==> config.mk <==
export PLATFORM = asap7
export DESIGN_NAME = rf_access_sched
export DESIGN_NICKNAME = d
export VERILOG_FILES = /design/src/rtl/rf_access_sched.sv
export SDC_FILE = /design/constraint.sdc
export NUM_CORES = 1
export LEC_CHECK = 0
export BUFFER_PORTS_ARGS = -buffer_cell BUFx2_ASAP7_75t_R
export CORE_ASPECT_RATIO = 1.25
export CORE_MARGIN = 3
export CORE_UTILIZATION = 35
export CORNER = BC
export DETAILED_ROUTE_END_ITERATION = 7
export GPL_TIMING_DRIVEN = 0
export HOLD_SLACK_MARGIN = 15.0
export MAX_ROUTING_LAYER = M5
export REMOVE_ABC_BUFFERS = 1
export SLEW_MARGIN = 30
export SYNTH_ARGS = -nofsm -noshare
export SYNTH_HDL_FRONTEND = slang
export SYNTH_SLANG_ARGS = --single-unit
export TNS_END_PERCENT = 100
==> constraint.sdc <==
# times in ps, capacitances in fF
create_clock -name clock -period 530 [get_ports clock]
set_input_delay 106 -clock clock [delete_from_list [all_inputs] [get_ports clock]]
set_output_delay 106 -clock clock [all_outputs]
set_load 0.5 [all_outputs]
==> src/rtl/rf_access_sched.sv <==
// rf_access_sched: operand-read gating and write-back scheduling for the
// TPU backend RegFile.
//   Issue side : I_Issue_* request/operands/destination -> O_Issue_Ack,
//                O_Stall, O_RF_Re1/2 (combinational, busy-scoreboard gated)
//   Write-back : two sources (WB0 = ALU, WB1 = MAU), one skid entry each,
//                O_WBn_Ack = skid free or being drained this cycle
//   RegFile    : O_RF_We/O_RF_Dst_Idx/O_RF_Data registered, one write/cycle
//   Status     : O_WB_Err (sticky, write to non-busy reg), O_Idle
module rf_access_sched #(
  parameter int unsigned NUM_REGS = 64,
  parameter int unsigned IDX_W    = 6,
  parameter int unsigned DATA_W   = 32
) (
  input  logic              clock,
  input  logic              reset,
  input  logic              I_Issue_Req,
  input  logic              I_Issue_Src1_V,
  input  logic [IDX_W-1:0]  I_Issue_Src1_Idx,
  input  logic              I_Issue_Src2_V,
  input  logic [IDX_W-1:0]  I_Issue_Src2_Idx,
  input  logic              I_Issue_Dst_V,
  input  logic [IDX_W-1:0]  I_Issue_Dst_Idx,
  output logic              O_Issue_Ack,
  output logic              O_Stall,
  output logic              O_RF_Re1,
  output logic              O_RF_Re2,
  input  logic              I_WB0_Req,
  input  logic [IDX_W-1:0]  I_WB0_Idx,
  input  logic [DATA_W-1:0] I_WB0_Data,
  input  logic              I_WB1_Req,
  input  logic [IDX_W-1:0]  I_WB1_Idx,
  input  logic [DATA_W-1:0] I_WB1_Data,
  output logic              O_WB0_Ack,
  output logic              O_WB1_Ack,
  output logic              O_RF_We,
  output logic [IDX_W-1:0]  O_RF_Dst_Idx,
  output logic [DATA_W-1:0] O_RF_Data,
  output logic              O_WB_Err,
  output logic              O_Idle
);

  typedef enum logic {RR_WB0 = 1'b0, RR_WB1 = 1'b1} rr_e;

  logic [NUM_REGS-1:0] busy_q, busy_d;
  logic                full0_q, full0_d, full1_q, full1_d;
  logic [IDX_W-1:0]    sk0_idx_q, sk0_idx_d, sk1_idx_q, sk1_idx_d;
  logic [DATA_W-1:0]   sk0_data_q, sk0_data_d, sk1_data_q, sk1_data_d;
  rr_e                 rr_q, rr_d;
  logic                we_q, we_d;
  logic [IDX_W-1:0]    idx_q, idx_d;
  logic [DATA_W-1:0]   data_q, data_d;
  logic                err_q, err_d;
  logic                idle_q, idle_d;

  logic hz, issue_ack, grant0, grant1, wb0_ack, wb1_ack;

  always_comb begin
    hz = (I_Issue_Src1_V & busy_q[I_Issue_Src1_Idx])
       | (I_Issue_Src2_V & busy_q[I_Issue_Src2_Idx])
       | (I_Issue_Dst_V  & busy_q[I_Issue_Dst_Idx]);
    issue_ack = I_Issue_Req & ~hz;
    grant0 = full0_q & (~full1_q | (rr_q == RR_WB0));
    grant1 = full1_q & (~full0_q | (rr_q == RR_WB1));
    wb0_ack = ~full0_q | grant0;
    wb1_ack = ~full1_q | grant1;
  end

  assign O_Issue_Ack  = issue_ack;
  assign O_Stall      = I_Issue_Req & ~issue_ack;
  assign O_RF_Re1     = issue_ack & I_Issue_Src1_V;
  assign O_RF_Re2     = issue_ack & I_Issue_Src2_V;
  assign O_WB0_Ack    = wb0_ack;
  assign O_WB1_Ack    = wb1_ack;
  assign O_RF_We      = we_q;
  assign O_RF_Dst_Idx = idx_q;
  assign O_RF_Data    = data_q;
  assign O_WB_Err     = err_q;
  assign O_Idle       = idle_q;

  always_comb begin
    // Clear at the RegFile write edge, then set, so a same-edge set wins.
    busy_d = busy_q;
    if (we_q) busy_d[idx_q] = 1'b0;
    if (issue_ack & I_Issue_Dst_V) busy_d[I_Issue_Dst_Idx] = 1'b1;
    err_d = err_q | (we_q & ~busy_q[idx_q]);

    // A skid drained this cycle may be refilled on the same edge.
    full0_d    = full0_q & ~grant0;
    sk0_idx_d  = sk0_idx_q;
    sk0_data_d = sk0_data_q;
    if (I_WB0_Req & wb0_ack) begin
      full0_d    = 1'b1;
      sk0_idx_d  = I_WB0_Idx;
      sk0_data_d = I_WB0_Data;
    end
    full1_d    = full1_q & ~grant1;
    sk1_idx_d  = sk1_idx_q;
    sk1_data_d = sk1_data_q;
    if (I_WB1_Req & wb1_ack) begin
      full1_d    = 1'b1;
      sk1_idx_d  = I_WB1_Idx;
      sk1_data_d = I_WB1_Data;
    end

    // Only contested grants move the pointer, always to the loser.
    rr_d = rr_q;
    if (full0_q & full1_q) rr_d = grant0 ? RR_WB1 : RR_WB0;

    we_d   = grant0 | grant1;
    idx_d  = idx_q;
    data_d = data_q;
    if (grant0) begin
      idx_d  = sk0_idx_q;
      data_d = sk0_data_q;
    end else if (grant1) begin
      idx_d  = sk1_idx_q;
      data_d = sk1_data_q;
    end

    idle_d = (busy_d == '0) & ~full0_d & ~full1_d;
  end

  always_ff @(posedge clock or posedge reset) begin
    if (reset) begin
      busy_q     <= '0;
      full0_q    <= 1'b0;
      full1_q    <= 1'b0;
      sk0_idx_q  <= '0;
      sk0_data_q <= '0;
      sk1_idx_q  <= '0;
      sk1_data_q <= '0;
      rr_q       <= RR_WB0;
      we_q       <= 1'b0;
      idx_q      <= '0;
      data_q     <= '0;
      err_q      <= 1'b0;
      idle_q     <= 1'b1;
    end else begin
      busy_q     <= busy_d;
      full0_q    <= full0_d;
      full1_q    <= full1_d;
      sk0_idx_q  <= sk0_idx_d;
      sk0_data_q <= sk0_data_d;
      sk1_idx_q  <= sk1_idx_d;
      sk1_data_q <= sk1_data_d;
      rr_q       <= rr_d;
      we_q       <= we_d;
      idx_q      <= idx_d;
      data_q     <= data_d;
      err_q      <= err_d;
      idle_q     <= idle_d;
    end
  end

endmodule

# After elaboration in Yosys (flattened, before gate mapping)
# Cells that the tools add are included.
totals:
  reg_bits: 184
  input_bits: 102
  out_inout_bits: 47
  word_cells: 83
classes:
  magnitude_cmp: 6
  mux: 21
  bitwise: 39
  n_reduce_logical: 4
op_table:
  columns: ["cell", "n"]
  rows:
  - ["64-bit 2-to-1 mux", 2]
  - ["64-bit bitwise AND", 1]
  - ["64-bit logical NOT", 1]
  - ["32-bit 2-to-1 mux", 2]
  - ["64-bit NOT", 1]
  - ["64-bit bitwise OR", 1]
  - ["6-bit by 7-bit less-than comparator with 1-bit output (second input constant)", 4]
  - ["1-bit binary-select mux with 6-bit select", 4]
  - ["1-bit bitwise AND", 18]
  - ["1-bit demux with 6-bit select", 2]
  - ["6-bit by 1-bit greater-or-equal comparator with 1-bit output (second input constant)", 2]
  - ["6-bit 2-to-1 mux", 2]
  - ["1-bit NOT", 10]
  - ["1-bit 2-to-1 mux", 9]
  - ["1-bit bitwise OR", 8]
  - ["1-bit logical AND", 2]
  - ["2-bit nonzero test", 1]

# Depth between registers and ports, before layout
# Gate-level depths: netlist (run 1).
logic_depth:
  ltp_word: 12
  mapped_depth: 15
  ltp_nobuf: 12

# Least setup slack after synthesis (run 1)
# Ideal clock, no wire load.
synth_path:
  kind: "in2out"
  start: "input port I_Issue_Dst_Idx[1]"
  end: "output port O_RF_Re1"
  t_arrival_ps: 340.6
  required_ps: 424.0
  setup_slack_ps: 83.4
  cell_stages: 12
  path_buffers: 3
  cell_sequence: "BUFx6f BUFx6f NOR2x1 AO21x1 AO222x2 OA21x2 OR5x1 OA21x2 BUFx6f OR3x2 INVx4 AND2x2"
synth_between:
  elab_chain_len: 7
synth_lines:
  columns: ["item", "line", "source"]
  rows:
  - ["start, declared", "22", "input logic [IDX_W-1:0] I_Issue_Dst_Idx,"]
  - ["1-bit binary-select mux with 6-bit select", "60", "| (I_Issue_Dst_V & busy_q[I_Issue_Dst_Idx]);"]
  - ["1-bit 2-to-1 mux (not written as such)", "60", null]
  - ["1-bit bitwise AND", "60", null]
  - ["1-bit bitwise OR", "60", null]
  - ["1-bit NOT", "61", "issue_ack = I_Issue_Req & ~hz;"]
  - ["1-bit bitwise AND", "61", null]
  - ["via O_Issue_Ack", "23", "output logic O_Issue_Ack,"]
  - ["1-bit bitwise AND", "70", "assign O_RF_Re1 = issue_ack & I_Issue_Src1_V;"]
  - ["end, declared", "25", "output logic O_RF_Re1,"]
# The timed path passes the listed nets, and every way through them passes these cells. The select of a mux whose other input is x is not followed.

# Worst setup path in the final report (run 1)
layout_path:
  start: "input port I_Issue_Dst_Idx[2]"
  end: "output port O_RF_Re2"
layout_between:
  elab_chain_len: 7
layout_lines:
  columns: ["item", "line", "source"]
  rows:
  - ["1-bit binary-select mux with 6-bit select", "60", null]
  - ["1-bit 2-to-1 mux (not written as such)", "60", null]
  - ["1-bit bitwise AND", "60", null]
  - ["1-bit bitwise OR", "60", null]
  - ["1-bit NOT", "61", null]
  - ["1-bit bitwise AND", "61", null]
  - ["1-bit bitwise AND", "71", "assign O_RF_Re2 = issue_ack & I_Issue_Src2_V;"]
  - ["end, declared", "26", "output logic O_RF_Re2,"]
# Every way passes these cells. The select of a mux whose other input is x is not followed.

==> impl_results.md, run 1 <==
* Cells after Synth at 1291
* Outcome: finished, final reports clean
* GP Congestion at 0.717
* Worst hold slack at 38.2 ps
* RSZ-0062 raised after global routing: false
* Root buffer cell: BUFx8
* Core Box Area at 488 µm²
* Iter 0 DRT Violations at 396
* Yosys Warn Count at 1
* Dpl cells at 1722
* Pwr dens at 13800 mW/mm²
* Setup_tns at 0 ps
* Worst path slowest cell: OR5x1
* Die Span Y at 30.9 µm
* Worst path arrival time at 421 ps
* Yosys reg bits at 184
* CTS tree: built
* CTS max path bufs at 2
* Final worst-path cycle share at 0.995
* Global-route wire length before repair at 7.69 mm
* Syn Std Cell Area at 174 µm²
* Vias/cell at 7.87
* Die area at 801 µm²
* Crit-path max FO at 33
* Worst Tran Pin Value at 141 ps
* Initial Util at 0.356
* Gr ovfl total at 0
* Final net count at 1666
* Footprint of the multi-input gates at 90.0 µm²
* Die Width at 25.9 µm
* Final cell count without fillers at 1759
* Area growth, synth to finish at 17.4%
* Worst vdd ir at 4180 µV
* CP cell instances: BUFx3, NOR2x1, OA211x2, OR4x1, OA21x2, OR5x1, OA21x2, OR3x2, INVx4, AND2x2, BUFx2
* DRC at 0
* DPL Wire Length at 4.08 mm
* Share of cells above drive strength 1 at 0.297
* Final hold vios at 0
* Crit path max-delay family: simple AND/OR/NAND/NOR gates
* Slew Limit Fails at 0
* Max Cap Viol at 0
* CP required at 424 ps
* Storage cell area at 69.8 µm²
* P_leak at 103 nW
* Antenna diodes at 0
* Fmax at 1900 MHz
* Slowest stage delay, CP at 41 ps
* Post-route ant nets at 0
* Critical path class: in -> out
* DR pass1 iterations at 4
* Worst hold path type: reg -> reg
* Row cnt at 91
* I/O Pins at 149
* Worst relative slew slack at 0.559
* DRT Wirelength at 5.32 mm
* Worst Slack Setup Final at 2.60 ps
* Vias in the first global route at 12232
* Final setup viols at 0
* Power Total at 2.81 mW
* Worst-path clk slew at 12 ps
* Count of cell types in the netlist at 42
* Min cycle time layout at 527 ps
* Largest net degree at the start of global routing at 65
* CTS H-tree lvls at 4
* Worst setup EP type: output port
* Total clock sinks at 184
* Mean Syn Cell Area at 0.135 µm²
* DR vias at 13840
* Sequential share of the synthesized area at 0.402
* GRT Resource Usage Total at 0.101
* Crit path buf inv count at 3
* DR WL/cell at 3.03 µm
* Port buffer count at 148
* Filler cell count at 2406
* TritonCTS Buffers at 17
* Ys async rst share at 1.00
* Post-Place Worst Slack at -84.8 ps
* Startpoint types: input pin
* Main synth FF type: DFFASRHQNx1
* Clk Latency, worst-skew pair at 63 ps
* Top cell by count, worst path: OA21x2
* Final Skew at 10.2 ps
-- metal layers --
layer  vias to the layer above  track usage  wire length, µm  share of wire
M1                        4899            -                -              -
M2                        7754        0.160             1840           0.35
M3                        1046        0.154             2550           0.48
M4                         141       0.0417              722           0.14
M5                           0       0.0226              214          0.040
M6                           0            -                0              0
M7                           -            -                0              0
-- metrics by stage --
stage | utilization | area [µm²]
5_1_grt | 0.417 | 204
6_report | 0.417 | 204
3_5_place_dp | 0.398 | 194
3_3_place_gp | 0.388 | 190
4_1_cts | 0.417 | 204
2_1_floorplan | - | 174
-- placed cells by master, fill, tap and decap left out, types with 30 or more instances in the layout --
| master | count |
|---|---|
| AND2x2 | 73 |
| AND3x1 | 30 |
| AO21x1 | 105 |
| AO221x1 | 44 |
| BUFx2 | 144 |
| DFFASRHQNx1 | 184 |
| INVx1 | 131 |
| NAND2x1 | 157 |
| NOR2x1 | 48 |
| OA211x2 | 57 |
| OA21x2 | 98 |
| OAI21x1 | 58 |
| OR3x1 | 37 |
| OR4x1 | 34 |
| TIEHIx1 | 184 |
-- logic make-up after synthesis --
| logic type | synth area share |
|---|---|
| AOI/OAI and AO/OA | 0.285 |
| other | 0.000252 |
| and+or+nand+nor | 0.230 |
| xor gates and xnor gates | 0.00185 |
| DFF | 0.402 |
| buffers and inverters | 0.0814 |
-- worst paths after layout --
path | from | endpoint | slack, ps | cells past startpoint
worst max-delay path | I_Issue_Dst_Idx[2] | O_RF_Re2 | 3 | 11
worst min-delay path | O_RF_Data[30] | O_RF_Data[30] | 38 | 1
worst max register to register | busy_q[46] | O_Idle | 108 | 11
worst min register to register | O_RF_Data[30] | O_RF_Data[30] | 38 | 1
max in group asynchronous | reset | O_RF_Data[5] | 331 | 5
min in group asynchronous | reset | O_RF_Data[0] | 59 | 2
-- layout make-up --
type,count,share of cell area
clock inverter,14,0.0157
tap,182,0.0260
sequential,184,0.342
multi-input combinational,870,0.442
inverter,136,0.0302
clock buffer,18,0.0264
timing repair buffer,171,0.0783
tie,184,0.0395
-- synth_stat cells, types with 3 or more instances --
cell type    count  area, µm²
BUFx3           11      0.962
OA21x2          98       10.0
OAI21x1         58       6.77
BUFx2           81       5.90
AO221x1         44       6.42
OA31x2          10       2.19
NAND2x1        160       14.0
NOR2x1          48       4.20
AND2x2          73       6.39
AO21x1         105       9.19
OA222x2          3      0.525
OR4x1           33       3.37
AND4x1          21       2.14
AND5x1          10       1.17
INVx1          133       5.82
AO22x1           6      0.787
BUFx6f           7       1.02
AO32x1           5      0.583
OR2x2            5      0.437
OR5x1            9       1.05
AND3x1          30       2.62
DFFASRHQNx1    184       69.8
NOR3x1           3      0.481
OR3x1           37       3.24
AOI21x1         22       2.57
OAI22x1         16       2.33
OA211x2         57       6.65
AO222x2          3      0.525
-- sequential cells by signal (all words and copies together), names as in the netlist --
signal	flops
O_Idle	1
sk0_idx_q	6
busy_q	64
O_WB_Err	1
full0_q	1
rr_q	1
sk1_data_q	32
sk1_idx_q	6
full1_q	1
sk0_data_q	32
O_RF_We	1
O_RF_Data	32
O_RF_Dst_Idx	6
-- power by group --
group	internal, mW	switching (mW)
registers	0.782	0.249
logic	0.584	0.620
clock network	0.318	0.258
-- what timing repair did --
action | 4_1_cts | 5_1_grt
gates resized for setup | 18 | 3
endpoints found under the setup margin | 4 | 3
pin swaps | 2 | 3
setup buffers | 2 | 2
cloned | 1 | 0
hold buffers | 0 | 0
(Power assumes the default switching activity.)
==> run 2, diff against run 1 <==
ABC_AREA = 1   (was not set)
CORE_UTILIZATION = 46   (was 35)
CTS_CLUSTER_DIAMETER = 50   (was not set)
PLACE_DENSITY = 0.69   (was not set)
==> run 2 against run 1 <==
Compared with the run above:
- highest routed layer unchanged
- fmax is 1.8% higher
- final cell count is 24% higher
- critical path type unchanged
- wire length is 5.6% higher
- via count is 12% higher
- first-iteration DRC count is 36% lower
- sequential share of layout area is 5.0 points lower
==> impl_results.md, run 2 <==
* Gr ovfl total at 0 (unchanged)
* Post-route ant nets at 0 (unchanged)
* Startpoint types: input pin (unchanged)
* Worst path arrival time at 412 ps (was 421 ps)
* Worst-path clk slew at 12 ps (about the same)
* Core Box Area at 448 µm² (was 488 µm²)
* Final net count at 2089 (was 1666)
* Most frequent cells in the layout: 265 x NOR2x1, 257 x INVx1, 199 x OAI21x1 (was 184 x DFFASRHQNx1, 184 x TIEHIx1, 157 x NAND2x1)
* Initial Util at 0.470 (was 0.356)
* Largest register by flop count: busy_q (unchanged)
* Outcome: finished, final reports clean (unchanged)
* DPL Wire Length at 4.39 mm (was 4.08 mm)
* Ys async rst share at 1.00 (unchanged)
* GP Congestion at 0.709 (was 0.717)
* Worst Tran Pin Value at 203 ps (was 141 ps)
* Count of cell types in the netlist at 37 (was 42)
* DR WL/cell at 2.58 µm (was 3.03 µm)
* Main synth FF type: DFFASRHQNx1 (unchanged)
* Max reg flops at 64 (unchanged)
* DRC at 0 (unchanged)
* Die Span Y at 29.9 µm (was 30.9 µm)
* Slew Limit Fails at 0 (unchanged)
* Final cell count without fillers at 2174 (was 1759)
* Worst hold path type: reg -> reg (unchanged)
* M4 routed WL at 649 µm (was 722 µm)
* Switching Fraction at 0.437 (was 0.401)
* Largest net degree at the start of global routing at 67 (was 65)
* Share of total power in the clock network at 0.194 (was 0.205)
* Post-synth top cells: 266 x NOR2x1, 260 x INVx1, 199 x OAI21x1 (was 184 x DFFASRHQNx1, 160 x NAND2x1, 133 x INVx1)
* DR pass1 iterations at 4 (unchanged)
* Root buffer cell: BUFx8 (unchanged)
* Die area at 752 µm² (was 801 µm²)
* Leading cell type in the layout, fill and taps excluded: NOR2x1
* DR vias at 15546 (was 13840)
* Logic pwr share at 0.482 (was 0.428)
* Share of cells above drive strength 1 at 0.201 (was 0.297)
* Fmax at 1930 MHz (was 1900 MHz)
* Yosys Warn Count at 1 (unchanged)
* Post-Place Worst Slack at -59.5 ps (was -84.8 ps)
* Total clock sinks at 184 (unchanged)
* Die Width at 25.1 µm (was 25.9 µm)
* Setup_tns at 0 ps (unchanged)
* Power Total at 3.01 mW (was 2.81 mW)
* Iter 0 DRT Violations at 252 (was 396)
* Final Skew at 5.43 ps (was 10.2 ps)
* CTS max path bufs at 2 (unchanged)
* Critical path class: in -> out (unchanged)
* Max Cap Viol at 0 (unchanged)
* Dpl cells at 2140 (was 1722)
* Row cnt at 87 (was 91)
* Worst vdd ir at 3870 µV (was 4180 µV)
* Cts hold-fix bufs at 0 (unchanged)
* DRT Wirelength at 5.62 mm (was 5.32 mm)
* Worst relative slew slack at 0.365 (was 0.559)
* M3 WL at 2.75 mm (was 2.55 mm)
* Mean Syn Cell Area at 0.122 µm² (was 0.135 µm²)
* CTS H-tree lvls at 4 (unchanged)
* M2 Wirelength at 2.02 mm (was 1.84 mm)
* Global-route wire length before repair at 8.39 mm (was 7.69 mm)
* Final setup viols at 0 (unchanged)
* Sequential share of the synthesized area at 0.331 (was 0.402)
* Port buffer count at 148 (unchanged)
* CTS tree: built (unchanged)
* Final hold vios at 0 (unchanged)
* Worst Slack Setup Final at 11.9 ps (was 2.60 ps)
* GRT Resource Usage Total at 0.115 (was 0.101)
* CP required at 424 ps (about the same)
* Crit-path max FO at 33 (unchanged)
* Pwr dens at 12600 mW/mm² (was 13800 mW/mm²)
* Most common cell in the synthesized netlist: NOR2x1 (was DFFASRHQNx1)
* I/O Pins at 149 (unchanged)
* Final core occ at 0.533 (was 0.417)
* Setup Fix Bufs, Post-CTS at 0 (was 2)
* Biggest area consumer among synthesized cells: DFFASRHQNx1 (unchanged)
* Ranking of synthesized cells by area: DFFASRHQNx1 33%, NOR2x1 11%, OAI21x1 11% (was DFFASRHQNx1 40%, NAND2x1 8.1%, OA21x2 5.8%)
* Syn Std Cell Area at 211 µm² (was 174 µm²)
* Clk Latency, worst-skew pair at 60 ps (was 63 ps)
* Worst setup EP type: output port (unchanged)
* Cell Int Power at 1.70 mW (was 1.68 mW)
* Antenna diodes at 0 (unchanged)
* Yosys reg bits at 184 (unchanged)
* Seq pwr share at 0.324 (was 0.367)
* Min cycle time layout at 518 ps (was 527 ps)
* Cells after Synth at 1732 (was 1291)
* Vias/cell at 7.15 (was 7.87)
* RSZ-0062 raised after global routing: false (unchanged)
* Area growth, synth to finish at 13.4% (was 17.4%)
* Final worst-path cycle share at 0.978 (was 0.995)
* Filler cell count at 2381 (was 2406)
* TritonCTS Buffers at 17 (unchanged)
* Post-synth top area share at 0.331 (was 0.402)
* Vias in the first global route at 14511 (was 12232)
* P_leak at 120 nW (was 103 nW)
* NetSw at 1.32 mW (was 1.13 mW)
[run 2: changes by cell type in the layout (fill, tap and decap cells not counted), sizes merged, moves of 21 or more]
cell	delta
OA211	-54
AOI21	+145
INV	+131
AO221	-38
OR4	-30
AND4	-21
NAND2	+28
OAI21	+141
OR3	-37
NOR2	+222
OA22	+35
[run 2: layer usage]
| layer | GRT usage | part of all wire | up-vias |
|---|---|---|---|
| M2 | 0.187 | 0.36 | 8637 |
| M5 | 0.0254 | 0.035 | 0 |
| M3 | 0.179 | 0.49 | 919 |
| M7 | - | 0 | - |
| M1 | - | - | 5885 |
| M4 | 0.0373 | 0.12 | 105 |
| M6 | - | 0 | 0 |
[run 2: area by class of cell]
class,instances,area [µm²],area share
clock inverter,13,2.77,0.0116
sequential,184,69.8,0.292
tap,174,5.07,0.0213
multi-input combinational,1168,119,0.499
timing repair buffer,165,16.3,0.0681
inverter,267,12.0,0.0505
clock buffer,19,5.72,0.0239
tie,184,8.05,0.0337
[run 2: worst max-delay path, stage by stage]
cell	delay (ps)
BUFx2	62
INVx4	62
AOI21x1	30
AND2x2	19
OAI21x1	8
AOI21x1	13
OAI21x1	10
AOI21x1	11
OAI21x1	9
NAND2x1	17
NOR2x1	15
NOR2x1	9
BUFx2	14
[run 2: kinds of logic after synthesis]
kind of cell    after synthesis  synth area share
compound gates              597             0.322
simple gates                570             0.242
buf+inv                     379             0.104
flops                       184             0.331
xor+xnor                      1          0.000762
other cells                   1          0.000208
[run 2: path summary, 6_finish.rpt]
kind / from / endpoint / slack, ps / depth (start not counted)
max in group asynchronous: reset / O_Idle / 392 / 3
worst min register to register: O_WB_Err / O_WB_Err / 43 / 1
worst max register to register: busy_q[41] / O_Idle / 144 / 18
worst min-delay path: O_WB_Err / O_WB_Err / 43 / 1
min in group asynchronous: reset / sk0_data_q[23] / 58 / 2
worst max-delay path: I_Issue_Src1_Idx[1] / O_Stall / 12 / 13
[run 2: power by group through the flow]
stage,registers (mW),clock network (mW),logic [mW]
4_1_cts,0.971,0.589,1.45
3_5_place_dp,0.981,0,1.44
6_report,0.977,0.583,1.45
3_3_place_gp,0.989,0,1.49
5_1_grt,0.984,0.604,1.52
2_1_floorplan,0.944,0,1.19
[run 2: timing repair]
| item | in CTS | in global routing |
|---|---|---|
| setup endpoints to repair | 5 | 2 |
| cloned | 0 | 0 |
| gates resized for setup | 2 | 2 |
[run 2: per-stage QoR]
step | cell area (µm²) | hold slack (ps)
4_1_cts | 238 | 41.4
2_1_floorplan | 208 | 35.8
3_3_place_gp | 224 | 41.7
6_report | 239 | 43.0
5_1_grt | 239 | 42.3
3_5_place_dp | 230 | 41.3
==> run 3, diff against run 2 <==
CELL_PAD_IN_SITES_DETAIL_PLACEMENT = 2   (was not set)
CELL_PAD_IN_SITES_GLOBAL_PLACEMENT = 2   (was not set)
CORE_UTILIZATION = 36   (was 46)
PLACE_DENSITY = not set   (was 0.69)
PLACE_DENSITY_LB_ADDON = 0.1   (was not set)
==> run 3 against run 2 <==
Compared with the run above:
- fmax fell by 0.50%
- combinational power rose by 3%
- die area is 21% higher
- flip-flop and latch count did not move
- via count is 1.8% higher
==> impl_results.md, run 3 (synthesis gave the netlist of run 2 again) <==
* Setup_tns at 0 ps (unchanged)
* Storage cell area at 69.8 µm² (unchanged)
* CTS max path bufs at 2 (unchanged)
* TritonCTS Buffers at 17 (unchanged)
* Final setup viols at 0 (unchanged)
* Pwr dens at 12600 mW/mm² (about the same)
* Worst Slack Setup Final at 9.28 ps (was 11.9 ps)
* Design area at 241 µm² (was 239 µm²)
* Startpoint types: input pin (unchanged)
* Most frequent cells in the layout: 265 x NOR2x1, 257 x INVx1, 199 x OAI21x1 (unchanged)
* Crit-path max FO at 34 (was 33)
* Root buffer cell: BUFx8 (unchanged)
* Share of total power in the clock network at 0.190 (was 0.194)
* Largest register by flop count: busy_q (unchanged)
* Final core occ at 0.418 (was 0.533)
* Max reg flops at 64 (unchanged)
* Critical path class: in -> out (unchanged)
* Share of cells above drive strength 1 at 0.203 (was 0.201)
* Die Width at 27.6 µm (was 25.1 µm)
* Post-Place Worst Slack at -82.8 ps (was -59.5 ps)
* Min cycle time layout at 521 ps (was 518 ps)
* Fmax at 1920 MHz (was 1930 MHz)
* Post-route ant nets at 0 (unchanged)
* Final net count at 2094 (was 2089)
* CP required at 424 ps (about the same)
* GRT Resource Usage Total at 0.115 (about the same)
* Slew Limit Fails at 0 (unchanged)
* DR pass1 iterations at 4 (unchanged)
* Antenna diodes at 0 (unchanged)
* Core Box Area at 577 µm² (was 448 µm²)
* Iter 0 DRT Violations at 229 (was 252)
* GP Congestion at 0.651 (was 0.709)
* NetSw at 1.35 mW (was 1.32 mW)
* Largest net degree at the start of global routing at 67 (unchanged)
* Die area at 913 µm² (was 752 µm²)
* Worst path slowest cell: INVx6 (was INVx4)
* Switching Fraction at 0.442 (was 0.437)
* Global-route wire length before repair at 9.80 mm (was 8.39 mm)
* Port buffer count at 148 (unchanged)
* Worst vdd ir at 4400 µV (was 3870 µV)
* P_leak at 122 nW (was 120 nW)
* Gr ovfl total at 0 (unchanged)
* Cell Int Power at 1.70 mW (about the same)
* Die Span Y at 33.0 µm (was 29.9 µm)
* Final worst-path cycle share at 0.982 (was 0.978)
* CTS H-tree lvls at 4 (unchanged)
* Clk Latency, worst-skew pair at 64 ps (was 60 ps)
* CP cell instances: BUFx2, INVx6, NOR2x1, OAI21x1, AOI21x1, OAI21x1, AOI21x1, OAI21x1, AOI21x1, INVx1, AND3x1, BUFx2 (was BUFx2, INVx4, AOI21x1, AND2x2, OAI21x1, AOI21x1, OAI21x1, AOI21x1, OAI21x1, NAND2x1, NOR2x1, NOR2x1, BUFx2)
* I/O Pins at 149 (unchanged)
* Vias in the first global route at 15310 (was 14511)
* Seq pwr share at 0.321 (was 0.324)
* Worst-path clk slew at 13 ps (was 12 ps)
* Filler cell count at 3732 (was 2381)
* Cts hold-fix bufs at 0 (unchanged)
* RSZ-0062 raised after global routing: false (unchanged)
* DR vias at 15830 (was 15546)
* DR WL/cell at 3.09 µm (was 2.58 µm)
* Area growth, synth to finish at 14.5% (was 13.4%)
* Worst hold path type: reg -> reg (unchanged)
* Initial Util at 0.365 (was 0.470)
* Footprint of the multi-input gates at 119 µm² (unchanged)
* Outcome: finished, final reports clean (unchanged)
* Worst setup EP type: output port (unchanged)
* Slowest stage delay, CP at 56 ps (was 62 ps)
* Worst path arrival time at 415 ps (was 412 ps)
* Final hold vios at 0 (unchanged)
* Max Cap Viol at 0 (unchanged)
* DRT Wirelength at 6.80 mm (was 5.62 mm)
* Final Skew at 8.43 ps (was 5.43 ps)
* Leading cell type in the layout, fill and taps excluded: NOR2x1 (unchanged)
* Row cnt at 99 (was 87)
* Worst relative slew slack at 0.362 (was 0.365)
* DRC at 0 (unchanged)
* Total clock sinks at 184 (unchanged)
* Area after DPL at 231 µm² (was 230 µm²)
* DPL Wire Length at 5.32 mm (was 4.39 mm)
* Logic pwr share at 0.489 (was 0.482)
* Vias/cell at 7.19 (was 7.15)
* Worst Tran Pin Value at 204 ps (was 203 ps)
* Power Total at 3.05 mW (was 3.01 mW)
* CTS tree: built (unchanged)
==> run 3: changes by cell type in the layout (fill, tap and decap cells not counted), sizes merged <==
cell | previous run | this run
BUF | 184 | 188
CKINVDC | 6 | 8
INV | 274 | 272
==> run 3: path summary, 6_finish.rpt <==
| check | end | cells after the start | from | slack, ps |
|---|---|---|---|---|
| worst max-delay path | O_RF_Re1 | 12 | I_Issue_Src2_Idx[0] | 9 |
| worst min-delay path | O_WB_Err | 1 | O_WB_Err | 42 |
| worst max register to register | O_Idle | 18 | busy_q[33] | 135 |
| worst min register to register | O_WB_Err | 1 | O_WB_Err | 42 |
| max in group asynchronous | sk0_data_q[11] | 5 | reset | 344 |
| min in group asynchronous | rr_q | 2 | reset | 58 |
==> run 3: cell type report <==
class | count | share of cell area
Timing Repair Buffer | 170 | 0.0729
Tap cell | 198 | 0.0240
Clock inverter | 13 | 0.0131
Clock buffer | 18 | 0.0230
Inverter | 267 | 0.0504
Multi-Input combinational cell | 1168 | 0.494
Tie cell | 184 | 0.0334
Sequential cell | 184 | 0.289
==> run 3: worst max-delay path, delay by kind of cell <==
family / cells / cell delay (ps)
buffers and inverters: 4 / 137
and+or+nand+nor: 2 / 39
AOI/OAI and AO/OA: 6 / 80
==> run 3: power groups by stage <==
stage          clock (mW)  sequential, mW  combinational [mW]
2_1_floorplan           0           0.944                1.19
3_3_place_gp            0           0.995                1.52
3_5_place_dp            0           0.987                1.50
4_1_cts             0.588           0.976                1.50
5_1_grt             0.603           0.989                1.57
6_report            0.580           0.977                1.49
==> run 3: routing by layer <==
layer | vias to the layer above | global-route usage | wire, µm
M1 | 5894 | - | -
M2 | 9219 | 0.183 | 2610
M3 | 594 | 0.191 | 3460
M4 | 123 | 0.0310 | 519
M5 | 0 | 0.0214 | 218
M6 | 0 | - | 0
M7 | - | - | 0
==> run 3: through the flow <==
| stage | instances | hold slack, ps |
|---|---|---|
| 2_1_floorplan | 1803 | 35.8 |
| 5_1_grt | 2202 | 42.8 |
| 3_3_place_gp | 2149 | 41.6 |
| 4_1_cts | 2198 | 41.8 |
| 3_5_place_dp | 2167 | 41.6 |
| 6_report | 2202 | 41.8 |
==> run 3: timing repair <==
item | CTS | global route
setup buffers | 0 | 0
resized for setup | 8 | 4
setup endpoints to repair | 5 | 5
endpoints found under the hold margin | 0 | 0
